File: config.mk
export PLATFORM = ihp-sg13g2
export DESIGN_NAME = fib_seq_engine
export DESIGN_NICKNAME = d
export VERILOG_FILES = /design/src/rtl/fib_seq_engine.sv
export SDC_FILE = /design/constraint.sdc
export NUM_CORES = 1
export LEC_CHECK = 0
export ABC_CLOCK_PERIOD_IN_PS = 4100
export BUFFER_PORTS_ARGS = -buffer_cell sg13g2_buf_2
export CORE_MARGIN = 20
export CORE_UTILIZATION = 55
export DETAILED_ROUTE_END_ITERATION = 10
export GPL_TIMING_DRIVEN = 0
export PLACE_DENSITY = 0.77
export SKIP_LAST_GASP = 1
export SLEW_MARGIN = 20
export SYNTH_ARGS = -nofsm -noshare
export SYNTH_HDL_FRONTEND = slang
export SYNTH_SLANG_ARGS = --single-unit
File: constraint.sdc
create_clock -name clk -period 4.1 [get_ports clk]
set_clock_uncertainty 0.1 [all_clocks]
set_input_delay 0.82 -clock clk [delete_from_list [all_inputs] [get_ports clk]]
set_output_delay 0.82 -clock clk [all_outputs]
set_load 0.005 [all_outputs]
File: src/rtl/fib_seq_engine.sv
// Two-term additive recurrence engine (Fibonacci / Lucas / custom seeds) with wrap or saturate.
// Latency: done one edge after start for n<=1, n-1 edges after start for n>=2.
// Backpressure: done holds until start is seen low; start is ignored while busy.
module fib_seq_engine #(
    parameter int WIDTH    = 32,
    parameter int N_WIDTH  = 16,
    parameter int SATURATE = 0
) (
    input  logic               clk,
    input  logic               reset,
    input  logic               start,
    input  logic [N_WIDTH-1:0] din,
    input  logic [1:0]         mode,
    input  logic [WIDTH-1:0]   seed_a,
    input  logic [WIDTH-1:0]   seed_b,
    output logic [WIDTH-1:0]   dout,
    output logic               done,
    output logic               busy,
    output logic               overflow
);

    typedef enum logic [1:0] {
        IDLE    = 2'd0,
        COMPUTE = 2'd1,
        DONE    = 2'd2
    } state_t;

    state_t             state, state_nxt;
    logic [WIDTH-1:0]   a, b;
    logic [N_WIDTH-1:0] count;
    logic               ovf;
    logic [WIDTH-1:0]   s0, s1;
    logic [WIDTH:0]     sum;
    logic               carry;
    logic               ovf_any;

    assign sum     = {1'b0, a} + {1'b0, b};
    assign carry   = sum[WIDTH];
    assign ovf_any = ovf | carry;
    assign busy    = (state == COMPUTE);

    // Reserved mode 11 falls back to Fibonacci seeds.
    always_comb begin
        s0 = '0;
        s1 = WIDTH'(1);
        case (mode)
            2'b01: begin
                s0 = WIDTH'(2);
                s1 = WIDTH'(1);
            end
            2'b10: begin
                s0 = seed_a;
                s1 = seed_b;
            end
            default: begin
                s0 = '0;
                s1 = WIDTH'(1);
            end
        endcase
    end

    always_comb begin
        state_nxt = state;
        case (state)
            IDLE: begin
                if (start) begin
                    if (din < N_WIDTH'(2)) state_nxt = DONE;
                    else                   state_nxt = COMPUTE;
                end
            end
            COMPUTE: begin
                if (count == N_WIDTH'(1)) state_nxt = DONE;
            end
            DONE: begin
                if (!start) state_nxt = IDLE;
            end
            default: state_nxt = IDLE;
        endcase
    end

    always_ff @(posedge clk) begin
        if (reset) begin
            state    <= IDLE;
            a        <= '0;
            b        <= '0;
            count    <= '0;
            ovf      <= 1'b0;
            dout     <= '0;
            done     <= 1'b0;
            overflow <= 1'b0;
        end else begin
            state <= state_nxt;
            case (state)
                IDLE: begin
                    done <= 1'b0;
                    if (start) begin
                        a     <= s0;
                        b     <= s1;
                        count <= din - N_WIDTH'(1);
                        ovf   <= 1'b0;
                        // Trivial indices bypass COMPUTE and never flag overflow.
                        if (din == '0) begin
                            dout     <= s0;
                            overflow <= 1'b0;
                            done     <= 1'b1;
                        end else if (din == N_WIDTH'(1)) begin
                            dout     <= s1;
                            overflow <= 1'b0;
                            done     <= 1'b1;
                        end
                    end
                end
                COMPUTE: begin
                    a     <= b;
                    b     <= sum[WIDTH-1:0];
                    count <= count - N_WIDTH'(1);
                    ovf   <= ovf_any;
                    if (count == N_WIDTH'(1)) begin
                        done     <= 1'b1;
                        overflow <= ovf_any;
                        dout     <= ((SATURATE != 0) && ovf_any) ? '1 : sum[WIDTH-1:0];
                    end
                end
                DONE: begin
                    if (!start) done <= 1'b0;
                end
                default: done <= 1'b0;
            endcase
        end
    end

endmodule
Word-level counts from Yosys, hierarchy flattened
Cells that the tools add are included.
{"block": "totals", "inputBits": 85, "word_cells": 61, "register_bits": 117, "out_inout_bits": 35}
{"block": "classes", "eq_ne": 10, "reduce_logical": 7, "muxes": 31, "add_sub_neg": 3, "magnitude_cmp": 1, "bitwise": 1}
{"operator": "32-bit one-hot mux with 2 select lines", "count": 4}
{"operator": "32-bit 2-to-1 mux", "count": 7}
{"operator": "32-bit by 32-bit adder with 33-bit output", "count": 1}
{"operator": "16-bit by 1-bit equality test with 1-bit output (second input constant)", "count": 2}
{"operator": "16-bit one-hot mux with 2 select lines", "count": 1}
{"operator": "16-bit by 1-bit subtractor with 16-bit output (second input constant)", "count": 2}
{"operator": "16-bit logical NOT", "count": 1}
{"operator": "16-bit by 2-bit less-than comparator with 1-bit output (second input constant)", "count": 1}
{"operator": "16-bit 2-to-1 mux", "count": 1}
{"operator": "1-bit 2-to-1 mux", "count": 10}
{"operator": "2-bit 2-to-1 mux", "count": 4}
{"operator": "2-bit one-hot mux with 3 select lines", "count": 1}
{"operator": "2-bit by 1-bit equality test with 1-bit output (second input constant)", "count": 2}
{"operator": "2-bit equality test (second input constant)", "count": 2}
{"operator": "2-bit != test (second input constant)", "count": 2}
{"operator": "1-bit one-hot mux with 2 select lines", "count": 2}
{"operator": "2-bit AND reduction", "count": 2}
{"operator": "4-bit AND reduction", "count": 1}
{"operator": "3-bit != test (second input constant)", "count": 1}
{"operator": "1-bit one-hot mux with 3 select lines", "count": 1}
{"operator": "3-bit AND reduction", "count": 1}
{"operator": "2-bit logical NOT", "count": 1}
{"operator": "2-bit by 1-bit != test with 1-bit output (second input constant)", "count": 1}
{"operator": "2-bit nonzero test", "count": 1}
{"operator": "1-bit OR", "count": 1}

Depth between registers and ports, before layout
Gate-level depths: netlist of the first run.
{"block": "depth", "word_depth": 6, "ltp_mapped": 13}

Worst setup path before layout of the first run
OpenSTA, ideal clock, no wires.
{"block": "synth_timing", "path_type": "in2reg", "from": "input port din[6]", "to": "register dout[31]", "setup_ns": 0.128, "arrival_ns": 1.994, "cell_stages": 12, "t_required_ns": 3.872, "setup_slack_ns": 1.878, "path_cell_list": "nor4_1 -> nand3_1 -> buf_1 -> nor3_1 -> nand2b_1 -> or2_1 -> nor2_1 -> nand2_1 -> a21oi_1 -> a22oi_1 -> or2_1 -> o21ai_1"}
{"block": "synth_between", "elab_chain_cells": 4, "elab_cells_between_ends": 7, "cone_classes": "2 x eq/ne; 3 x mux; 2 x reduce/logical"}
{"element": "start, declared", "line_no": "12", "text": "input logic [N_WIDTH-1:0] din,"}
{"element": "16-bit logical NOT", "line_no": "102", "text": "if (din == '0) begin"}
{"element": "32-bit 2-to-1 mux", "line_no": "102"}
{"element": "32-bit 2-to-1 mux", "line_no": "96", "text": "if (start) begin"}
{"element": "32-bit one-hot mux with 2 select lines", "line_no": "93", "text": "case (state)"}
{"element": "end signal, assigned", "line_no": "121", "text": "dout <= ((SATURATE != 0) && ovf_any) ? '1 : sum[WIDTH-1:0];"}
{"element": "end, declared", "line_no": "16", "text": "output logic [WIDTH-1:0] dout,"}
Several ways; a longest one is shown, not always the timed one. The select of a mux whose other input is x is not followed.
A chain may end at the register's enable or synchronous reset.

Worst setup path after layout of the first run
{"block": "layout_timing", "from": "register state[0]", "to": "output port busy"}
{"block": "layout_between", "elab_chain_cells": 1}
{"element": "start, declared", "line_no": "28", "text": "state_t state, state_nxt;"}
{"element": "start signal, assigned", "line_no": "92", "text": "state <= state_nxt;"}
{"element": "2-bit by 1-bit equality test with 1-bit output", "line_no": "40", "text": "assign busy = (state == COMPUTE);"}
{"element": "end, declared", "line_no": "18", "text": "output logic busy,"}
No other way between the ends.

==> Implementation_results.wiki, run 1 <==
{| class="wikitable"
! Metric !! Value
|-
| Power per unit of standard cell area || 208 nW/µm²
|-
| Clock latency reported for the late side of the worst-skew pair || 370 ps
|-
| Wire length of the first global-routing pass || 70.3 mm
|-
| Relative slew margins || 83.7%
|-
| Core Footprint || between 20000 and 30000 µm²
|-
| Count of pins on the block boundary || 120
|-
| Chip Width || 209 µm
|-
| Maximum number of pins on one net before global-route repair || 17
|-
| Number of placement rows || 43
|-
| Diode insertion count for antenna repair || 0
|-
| Top flip-flop cell by instance count after synthesis || dfrbpq_1
|-
| Total count of max-transition violations in the final report || 0
|-
| Number of clock sinks || 117
|-
| Most numerous cell on the critical path || buf_1
|-
| Flip-flop and latch count after synthesis || 117
|-
| Maximum vdd ir drop || roughly 4.6 mV
|-
| Most numerous cell in the Yosys netlist || a21oi_1
|-
| Routed Antenna Nets || 0
|-
| Proportion of layout cells with a drive suffix above 1 || 14.0%
|-
| Worst-path cell chain || buf_1, nand2_1, buf_1, inv_1, buf_1, buf_1, buf_4, buf_1, buf_2
|-
| H-tree levels || 5
|-
| Number of buffers added to fix hold violations after cts || 0
|-
| Core occupancy in the finished layout || 71.8%
|-
| Average size of a mapped cell || about 14 µm²
|-
| Count of final hold-check violations || 0
|-
| Sequential-to-total area share from yosys stat || a little over a third
|-
| Failing checks || fanout limit
|-
| Clock tree from TritonCTS || built
|-
| Combined flip-flop and latch cell area || approximately 5700 µm²
|-
| Slew at the pin closest to its max-slew limit || 409 ps
|-
| Vias in the first global route || 9267
|-
| Final non-filler cell area || 19700 µm²
|-
| Reg2Reg Setup Slack || 1590 ps
|-
| Detailed-router iteration count before antenna repair || 5
|-
| Antenna violations before repair || 0
|-
| Gates resized, CTS repair || 0
|-
| Endpoint kind of the worst setup timing path || primary output
|-
| Final net count || between 1500 and 2000
|-
| Number of fill cells || 1355
|-
| Leading cell types by count after synthesis || 191 x a21oi_1, 118 x nor2_1, 117 x dfrbpq_1
|-
| Master cell of the clock root buffer || buf_8
|-
| Synth-to-Final Area Change || 25.4%
|-
| Critical path's slowest cell || buf_1
|-
| Effective utilization at floorplan || 57.3%
|-
| Vias per Instance || 6.53
|-
| Total area of multi-input combinational cells || approximately 8600 µm²
|-
| Setup Buffers After CTS || 0
|-
| Biggest area consumer among synthesized cells || dfrbpq_1
|-
| Total track usage || 14.4%
|-
| Max-fanout violation count || 1
|-
| Tapcells inserted || 0
|-
| Leading post-synthesis cells by cell area || dfrbpq_1 37%, a21oi_1 11%, nor2_1 5.5%
|-
| IO buf count || between 100 and 150
|-
| # Max-Cap Violations || 0
|-
| Worst hold-check path type || register to register
|-
| Sum of net half-perimeters after detailed placement || 37.9 mm
|-
| RD Place Congestion || 0.552
|-
| Final-report setup violation count || 0
|-
| Total number of vias || 9729
|-
| Synth cell types || 38
|-
| Die Outline Area || approximately 44000 µm²
|-
| TritonCTS Buffers || 49
|-
| Number of violations reported at the end of detailed-routing iteration 0 || 989
|-
| Area share of the largest cell type after synthesis || a little over a third
|-
| Netlist area before placement || 15700 µm²
|-
| DR WL/cell || 32.3 µm
|-
| Setup TNS || 0 ps
|-
| Buffers from clock root to sink, at most || 3
|-
| Largest delay share family, worst path || buffers and inverters
|-
| Die height || 209 µm
|-
| Type of the worst setup path || register to primary output
|-
| Global route total overflow || 0
|-
| Required time reported for the critical path endpoint || between 3000 and 4000 ps
|-
| Leakage power figure || 601 nW
|-
| Outcome || finished with violations
|-
| Worst setup slack before clock tree synthesis || roughly 1100 ps
|-
| Unrepaired setup endpoints after global routing || no
|-
| Standard cell area after detailed placement || 18100 µm²
|-
| Worst setup margin || 1160 ps
|-
| Worst Path Buf+Inv || 8
|-
| Crit-path max cell delay || about 270 ps
|-
| Yosys Warn Count || 1
|-
| Placed Cells || roughly 1400
|-
| Period utilization || 71.8%
|-
| Peak clock frequency supported by timing || 0.340 GHz
|-
| Post-layout min period || 2940 ps
|-
| Crit path launch type || register
|-
| Total Power || around 4.1 mW
|-
| Clock transition at path regs || 30 ps
|-
| CP max FO || 8
|-
| Worst-case hold slack || 204 ps
|-
| Final wirelength || 48.0 mm
|-
| Number of instances in the synthesized netlist || 1126
|-
| Worst path arrival time || between 2000 and 2500 ps
|-
| Post-route DRC || 0
|-
| Number of standard cells in the final layout excluding fillers || between 1000 and 1500
|}
state kept, by name (all words and copies together) (netlist names):
name / cells
b: 32
state: 2
dout: 32
count: 16
ovf: 1
a: 32
overflow: 1
done: 1
report_power, final:
| part | switching [mW] | internal (mW) |
|---|---|---|
| clock network | 0.475 | 1.16 |
| registers | 0.0510 | 1.69 |
| logic | 0.447 | 0.260 |
cells by family (layout without fill, tap and decap cells):
group | count (synthesis) | after routing | synth area share [%]
buf+inv | 149 | 396 | 8.50
flops | 117 | 117 | 36.6
simple gates | 385 | 385 | 21.0
other cells | 1 | 117 | 0.0463
mux | 32 | 32 | 3.70
xor+xnor | 65 | 65 | 6.02
compound gates | 377 | 377 | 24.2
metal layers:
layer / GRT usage, % / routed length, µm
Metal5: 0 / 129
Metal2: 34.3 / 21500
Metal4: 1.64 / 5060
Metal3: 23.2 / 21400
layout by cell type (no fill, tap or decap), types with 45 or more instances in the layout:
cell,n
nand2_1,91
xnor2_1,51
tiehi,117
nor2_1,118
buf_1,151
o21ai_1,93
a221oi_1,46
dfrbpq_1,117
buf_8,45
inv_1,48
a21oi_1,191
buf_2,124
final cells by class:
| type | instances | area share (%) |
|---|---|---|
| buffer | 111 | 5.71 |
| sequential | 117 | 29.2 |
| tie | 117 | 4.32 |
| multi-input combinational | 859 | 43.8 |
| inverter | 38 | 1.06 |
| timing repair buffer | 187 | 7.99 |
| clock inverter | 11 | 0.305 |
| clock buffer | 49 | 7.65 |
tightest hold or removal path: cells and delay by family, from the launching register on:
family             cells  cell delay [ps]
DFF                    1              180
AOI/OAI and AO/OA      1               50
and+or+nand+nor        1               30
final timing paths:
kind | from | depth (start not counted) | to
setup / recovery | state[0]$_SDFFE_PP0P_ | 9 | busy
hold / removal | dout[1]$_SDFFE_PP0P_ | 2 | dout[1]$_SDFFE_PP0P_
setup reg to reg | state[0]$_SDFFE_PP0P_ | 13 | dout[5]$_SDFFE_PP0P_
hold reg to reg | dout[1]$_SDFFE_PP0P_ | 2 | dout[1]$_SDFFE_PP0P_
(Power assumes the default switching activity.)
==> run 2, diff against run 1 <==
--- a/config.mk
+++ b/config.mk
@@ -5,13 +5,13 @@
 export SDC_FILE = /design/constraint.sdc
 export NUM_CORES = 1
 export LEC_CHECK = 0
-export ABC_CLOCK_PERIOD_IN_PS = 4100
+export ABC_CLOCK_PERIOD_IN_PS = 2700
 export BUFFER_PORTS_ARGS = -buffer_cell sg13g2_buf_2
 export CORE_MARGIN = 20
-export CORE_UTILIZATION = 55
+export CORE_UTILIZATION = 54
 export DETAILED_ROUTE_END_ITERATION = 10
 export GPL_TIMING_DRIVEN = 0
-export PLACE_DENSITY = 0.77
+export PLACE_DENSITY = 0.79
 export SKIP_LAST_GASP = 1
 export SLEW_MARGIN = 20
 export SYNTH_ARGS = -nofsm -noshare
==> constraint.sdc (replaced) <==
create_clock -name clk -period 2.7 [get_ports clk]
set_clock_uncertainty 0.1 [all_clocks]
set_input_delay 0.54 -clock clk [delete_from_list [all_inputs] [get_ports clk]]
set_output_delay 0.54 -clock clk [all_outputs]
set_load 0.005 [all_outputs]
==> run 2 against run 1 <==
Against the previous run: the run still ends with fanout limit unresolved; wire length fell by 0.52%; sequential cell count did not move; register-to-register slack got worse by 1400 ps; count of clock-buffer cells in the layout did not move; non-clock buffer count did not move; cell area barely moved; first-iteration DRC count rose by 4.8%; sequential share of layout area barely moved; critical path depth rose by 4.
==> Implementation_results.wiki, run 2 (synthesis gave the netlist of run 1 again) <==
{| class="wikitable"
! Metric !! Value
|-
| Unrepaired setup endpoints after global routing || no
|-
| Largest delay share family, worst path || buffers and inverters
|-
| Outcome || finished with violations
|-
| Required time reported for the critical path endpoint || 2830 ps
|-
| Amount of wire on Metal4 after detailed routing || about 4.8 mm
|-
| Maximum vdd ir drop || 7.85 mV
|-
| Global route total overflow || 0
|-
| Top flop regs || a x32, b x32, dout x32
|-
| Setup Buffers After CTS || 0
|-
| Buffers from clock root to sink, at most || 3
|-
| Count of final hold-check violations || 0
|-
| # Max-Cap Violations || 0
|-
| Count of pins on the block boundary || 120
|-
| Effective utilization at floorplan || a little under three fifths
|-
| DR WL/cell || about 32 µm
|-
| Worst-path cell chain || buf_1, nand2_1, buf_1, inv_1, buf_1, nand2_1, nand3b_1, buf_1, buf_1, buf_1, buf_1, a221oi_1, nor3_1
|-
| Total number of vias || 9835
|-
| Type of the worst setup path || register to register
|-
| Clock latency reported for the late side of the worst-skew pair || 370 ps
|-
| Most numerous cell on the critical path || buf_1
|-
| Post-route DRC || 0
|-
| Antenna violations before repair || 0
|-
| Number of clock sinks || 117
|-
| Tapcells inserted || 0
|-
| Detailed-router iteration count before antenna repair || 5
|-
| Worst hold-check path type || register to register
|-
| Failing checks || fanout limit
|-
| Clock transition at path regs || around 30 ps
|-
| Post-layout min period || approximately 2600 ps
|-
| Number of standard cells in the final layout excluding fillers || 1489
|-
| Crit path launch type || register
|-
| Core Footprint || 28300 µm²
|-
| Wire length of the first global-routing pass || about 70 mm
|-
| Gates resized, CTS repair || 0
|-
| Worst setup margin || 142 ps
|-
| Vias in the first global route || between 9000 and 10000
|-
| Synth-to-Final Area Change || 25.4%
|-
| TritonCTS Buffers || 49
|-
| Chip Width || ~210 µm
|-
| Worst-case hold slack || 204 ps
|-
| Total Power || 6.21 mW
|-
| Final net count || 1565
|-
| Die Outline Area || ~44000 µm²
|-
| Routed Antenna Nets || 0
|-
| Vias per Instance || 6.61
|-
| CP max FO || 8
|-
| Proportion of layout cells with a drive suffix above 1 || 14.0%
|-
| WL Metal3 || slightly above 20 mm
|-
| Final wirelength || 47.8 mm
|-
| Total track usage || approximately 14%
|-
| Setup TNS || 0 ps
|-
| Master cell of the clock root buffer || buf_8
|-
| Total count of max-transition violations in the final report || 0
|-
| Most common library cell in the layout ignoring fill and taps || a21oi_1
|-
| Number of violations reported at the end of detailed-routing iteration 0 || a little over 1000
|-
| Final-report setup violation count || 0
|-
| Relative slew margins || 86.2%
|-
| Crit-path max cell delay || roughly 300 ps
|-
| Period utilization || 94.7%
|-
| Number of buffers added to fix hold violations after cts || 0
|-
| Peak clock frequency supported by timing || 0.391 GHz
|-
| Power per unit of standard cell area || 316 nW/µm²
|-
| IO buf count || 118
|-
| Sum of net half-perimeters after detailed placement || between 30 and 40 mm
|-
| Critical path's slowest cell || buf_1
|-
| Endpoint kind of the worst setup timing path || register
|-
| Leakage power figure || about 660 nW
|-
| Metal2 WL || 22.0 mm
|-
| Worst Path Buf+Inv || 8
|-
| Max-fanout violation count || 1
|-
| Diode insertion count for antenna repair || 0
|-
| H-tree levels || 5
|-
| Worst setup slack before clock tree synthesis || between 60 and 70 ps
|-
| Maximum number of pins on one net before global-route repair || 17
|-
| Number of placement rows || between 40 and 50
|-
| Worst path arrival time || 2690 ps
|-
| RD Place Congestion || 0.544
|-
| Clock tree from TritonCTS || built
|-
| Top library cells by usage in the layout, fill and taps aside || 191 x a21oi_1, 150 x buf_1, 125 x buf_2
|-
| Placed Cells || 1429
|-
| Slew at the pin closest to its max-slew limit || between 300 and 400 ps
|-
| Die height || approximately 210 µm
|}
==> run 2: path summary, 6_finish.rpt <==
kind                         startpoint                    to  cells after the start  slack [ps]
setup reg to reg  state[0]$_SDFFE_PP0P_  dout[5]$_SDFFE_PP0P_                     13         140
setup / recovery  state[0]$_SDFFE_PP0P_  dout[5]$_SDFFE_PP0P_                     13         140
hold reg to reg    dout[1]$_SDFFE_PP0P_  dout[1]$_SDFFE_PP0P_                      2         200
hold / removal     dout[1]$_SDFFE_PP0P_  dout[1]$_SDFFE_PP0P_                      2         200
==> run 2: power breakdown <==
group	switching (mW)	internal [mW]
clock network	0.740	1.77
logic	0.675	0.394
registers	0.0780	2.56
==> run 2: stage by stage <==
step / utilization [%] / area, µm²
after global routing: 69.6 / 19700
after CTS: 69.5 / 19700
after detailed placement: 64.0 / 18100
final: 69.6 / 19700
after floorplan: - / 16500
after global placement: 62.2 / 17600
==> run 2: cell type report <==
type | instances | area, µm²
Buffer | 111 | 1120
Clock buffer | 49 | 1500
Clock inverter | 11 | 59.9
Fill cell | 1397 | 8600
Inverter | 38 | 209
Multi-Input combinational cell | 859 | 8610
Sequential cell | 117 | 5730
Tie cell | 117 | 849
Timing Repair Buffer | 187 | 1570
==> run 2: worst reg2reg max path: stages (launching register included) <==
cell,delay [ps]
dfrbpq_1,170
buf_1,130
nand2_1,70
buf_1,170
inv_1,120
buf_1,250
nand2_1,230
nand3b_1,90
buf_1,120
buf_1,240
buf_1,220
buf_1,300
a221oi_1,120
nor3_1,100
==> run 2: routing by layer <==
metal	GRT usage [%]	part of all wire, %	vias to the layer above
Metal1	-	-	4653
Metal2	34.2	46	4553
Metal3	22.2	43	593
Metal4	1.81	10	36
Metal5	0.00782	0.51	-
==> run 3, diff against run 2 <==
--- a/config.mk
+++ b/config.mk
@@ -12,6 +12,7 @@
 export DETAILED_ROUTE_END_ITERATION = 10
 export GPL_TIMING_DRIVEN = 0
 export PLACE_DENSITY = 0.79
+export SETUP_SLACK_MARGIN = 0.5
 export SKIP_LAST_GASP = 1
 export SLEW_MARGIN = 20
 export SYNTH_ARGS = -nofsm -noshare
==> run 3 against run 2 <==
Against the previous run: the flow still finishes with violations (fanout limit); final cell count increased by 3.2%; first-iteration DRC count decreased by 1.4%; via count is 2.8% higher; critical path depth up 2; non-clock buffer count up 47; clock power about the same; setup slack better by 310 ps; core utilization rose by 2.1 points; sequential cell count is the same; wire length is 2.1% higher; sequential share of layout area down 0.81 points.
==> Implementation_results.wiki, run 3 (synthesis gave the netlist of run 1 again) <==
{| class="wikitable"
! Metric !! Value
|-
| Outcome || finished with violations
|-
| Failing checks || fanout limit
|-
| Slew at the pin closest to its max-slew limit || 327 ps
|-
| Total count of max-transition violations in the final report || 0
|-
| Power per unit of standard cell area || 309 nW/µm²
|-
| Master cell of the clock root buffer || buf_8
|-
| Wire length of the first global-routing pass || 71.1 mm
|-
| Critical path's slowest cell || or3_1
|-
| Proportion of layout cells with a drive suffix above 1 || 16.4%
|-
| Sum of net half-perimeters after detailed placement || about 38 mm
|-
| # Max-Cap Violations || 0
|-
| Diode insertion count for antenna repair || 0
|-
| Tapcells inserted || 0
|-
| Core Footprint || 28300 µm²
|-
| Vias per Instance || between 6 and 7
|-
| TritonCTS Buffers || 49
|-
| Die height || 210 µm
|-
| Crit path launch type || register
|-
| IO buf count || 118
|-
| Die Outline Area || between 40000 and 50000 µm²
|-
| Number of standard cells in the final layout excluding fillers || 1536
|-
| Count of final hold-check violations || 0
|-
| Final wirelength || ~49 mm
|-
| Unrepaired setup endpoints after global routing || yes
|-
| Global route total overflow || 0
|-
| Required time reported for the critical path endpoint || around 2800 ps
|-
| Placed Cells || 1429
|-
| Relative slew margins || around 87%
|-
| DR WL/cell || 31.8 µm
|-
| Max-fanout violation count || 1
|-
| Top library cells by usage in the layout, fill and taps aside || 181 x a21oi_1, 177 x buf_1, 140 x buf_2
|-
| H-tree levels || 5
|-
| Worst path arrival time || 2380 ps
|-
| Final-report setup violation count || 0
|-
| Number of placement rows || 44
|-
| Top flop regs || a x32, b x32, dout x32
|-
| Final net count || 1612
|-
| RD Place Congestion || 0.544
|-
| Maximum vdd ir drop || 8.48 mV
|-
| Clock latency reported for the late side of the worst-skew pair || 380 ps
|-
| Synth-to-Final Area Change || 29.1%
|-
| Post-layout min period || 2250 ps
|-
| Maximum number of pins on one net before global-route repair || 17
|-
| Buffers from clock root to sink, at most || 3
|-
| Clock transition at path regs || around 20 ps
|-
| Vias in the first global route || 9428
|-
| Count of pins on the block boundary || 120
|-
| Number of buffers added to fix hold violations after cts || 0
|-
| Worst-path cell chain || buf_8, xnor2_1, or3_1, nor4_2, and3_2, or3_1, buf_8, a221oi_1, buf_2, nor3_2, buf_1, nor4_1, nor4_2, a22oi_1, a21oi_1
|-
| Total track usage || 14.3%
|-
| Endpoint kind of the worst setup timing path || register
|-
| Most common library cell in the layout ignoring fill and taps || a21oi_1
|-
| Total number of vias || 10115
|-
| Number of clock sinks || 117
|-
| Worst hold-check path type || register to register
|-
| Antenna violations before repair || 0
|-
| Clock tree from TritonCTS || built
|-
| Post-route DRC || 0
|-
| CP max FO || 6
|-
| Peak clock frequency supported by timing || 0.445 GHz
|-
| Setup TNS || 0 ps
|-
| Number of violations reported at the end of detailed-routing iteration 0 || a little over 1000
|-
| Period utilization || 83.2%
|-
| Effective utilization at floorplan || between 50% and 60%
|-
| Leakage power figure || 638 nW
|-
| Routed Antenna Nets || 0
|-
| Crit-path max cell delay || 200 ps
|-
| Chip Width || 210 µm
|-
| Detailed-router iteration count before antenna repair || 5
|-
| Type of the worst setup path || register to register
|}
[run 3: cell count changes in the layout (fill, tap and decap cells not counted), moves of 3 or more]
cell | before | now
a21oi_1 | 191 | 181
a21oi_2 | 0 | 10
buf_1 | 150 | 177
buf_2 | 125 | 140
buf_8 | 45 | 50
dfrbpq_1 | 117 | 113
dfrbpq_2 | 0 | 4
nand2_1 | 91 | 88
nand2_2 | 1 | 4
nor2_1 | 118 | 115
nor2_2 | 0 | 3
[run 3: through the flow]
step                      cell area [µm²]  utilization, %  total power, mW  hold slack, ps  setup slack, ps
after floorplan                     16500               -             3.28             176              758
after global placement              17600            62.2             3.59             194              303
after detailed placement            18100            64.0             3.68             197             64.2
after CTS                           19900            70.2             6.19             204              485
after global routing                20200            71.6             6.44             223              283
final                               20200            71.6             6.26             204              452
[run 3: area by class of cell]
type	count	area, µm²
Timing Repair Buffer	234	2010
Sequential cell	117	5740
Fill cell	1344	8020
Multi-Input combinational cell	859	8700
Buffer	111	1160
Clock buffer	49	1500
Inverter	38	210
Clock inverter	11	59.9
Tie cell	117	849
[run 3: what timing repair did]
item                       4_1_cts  5_1_grt
setup endpoints to repair       36       50
setup buffers                   17       30
pin swaps                       15       37
gates cloned                     0        0
resized for setup               17       32
[run 3: report_power, final]
| part | total [mW] | internal, mW | switching, mW |
|---|---|---|---|
| logic | 1.11 | 0.424 | 0.690 |
| clock network | 2.51 | 1.77 | 0.743 |
| registers | 2.64 | 2.56 | 0.0789 |
| total | 6.26 | 4.75 | 1.51 |
[run 3: path summary, 6_finish.rpt]
| kind | cells past startpoint | slack (ps) | to | from |
|---|---|---|---|---|
| setup / recovery | 15 | 450 | dout[30]$_SDFFE_PP0P_ | a[12]$_SDFFE_PP0P_ |
| hold / removal | 2 | 200 | dout[1]$_SDFFE_PP0P_ | dout[1]$_SDFFE_PP0P_ |
| setup reg to reg | 15 | 450 | dout[30]$_SDFFE_PP0P_ | a[12]$_SDFFE_PP0P_ |
| hold reg to reg | 2 | 200 | dout[1]$_SDFFE_PP0P_ | dout[1]$_SDFFE_PP0P_ |
[run 3: metal layers]
layer | share of wire [%] | track usage [%] | wire length, µm | vias up
Metal2 | 44 | 34.7 | 21600 | 4556
Metal4 | 12 | 1.92 | 5960 | 47
Metal3 | 43 | 22.2 | 20800 | 768
Metal1 | - | - | - | 4744
Metal5 | 0.72 | 0.00782 | 352 | -
[run 3: critical path, delay by kind of cell, from the launching register on]
kind | cells | cell delay [ps]
xor+xnor | 1 | 140
compound gates | 3 | 290
flops | 1 | 180
simple gates | 7 | 990
buf+inv | 4 | 420
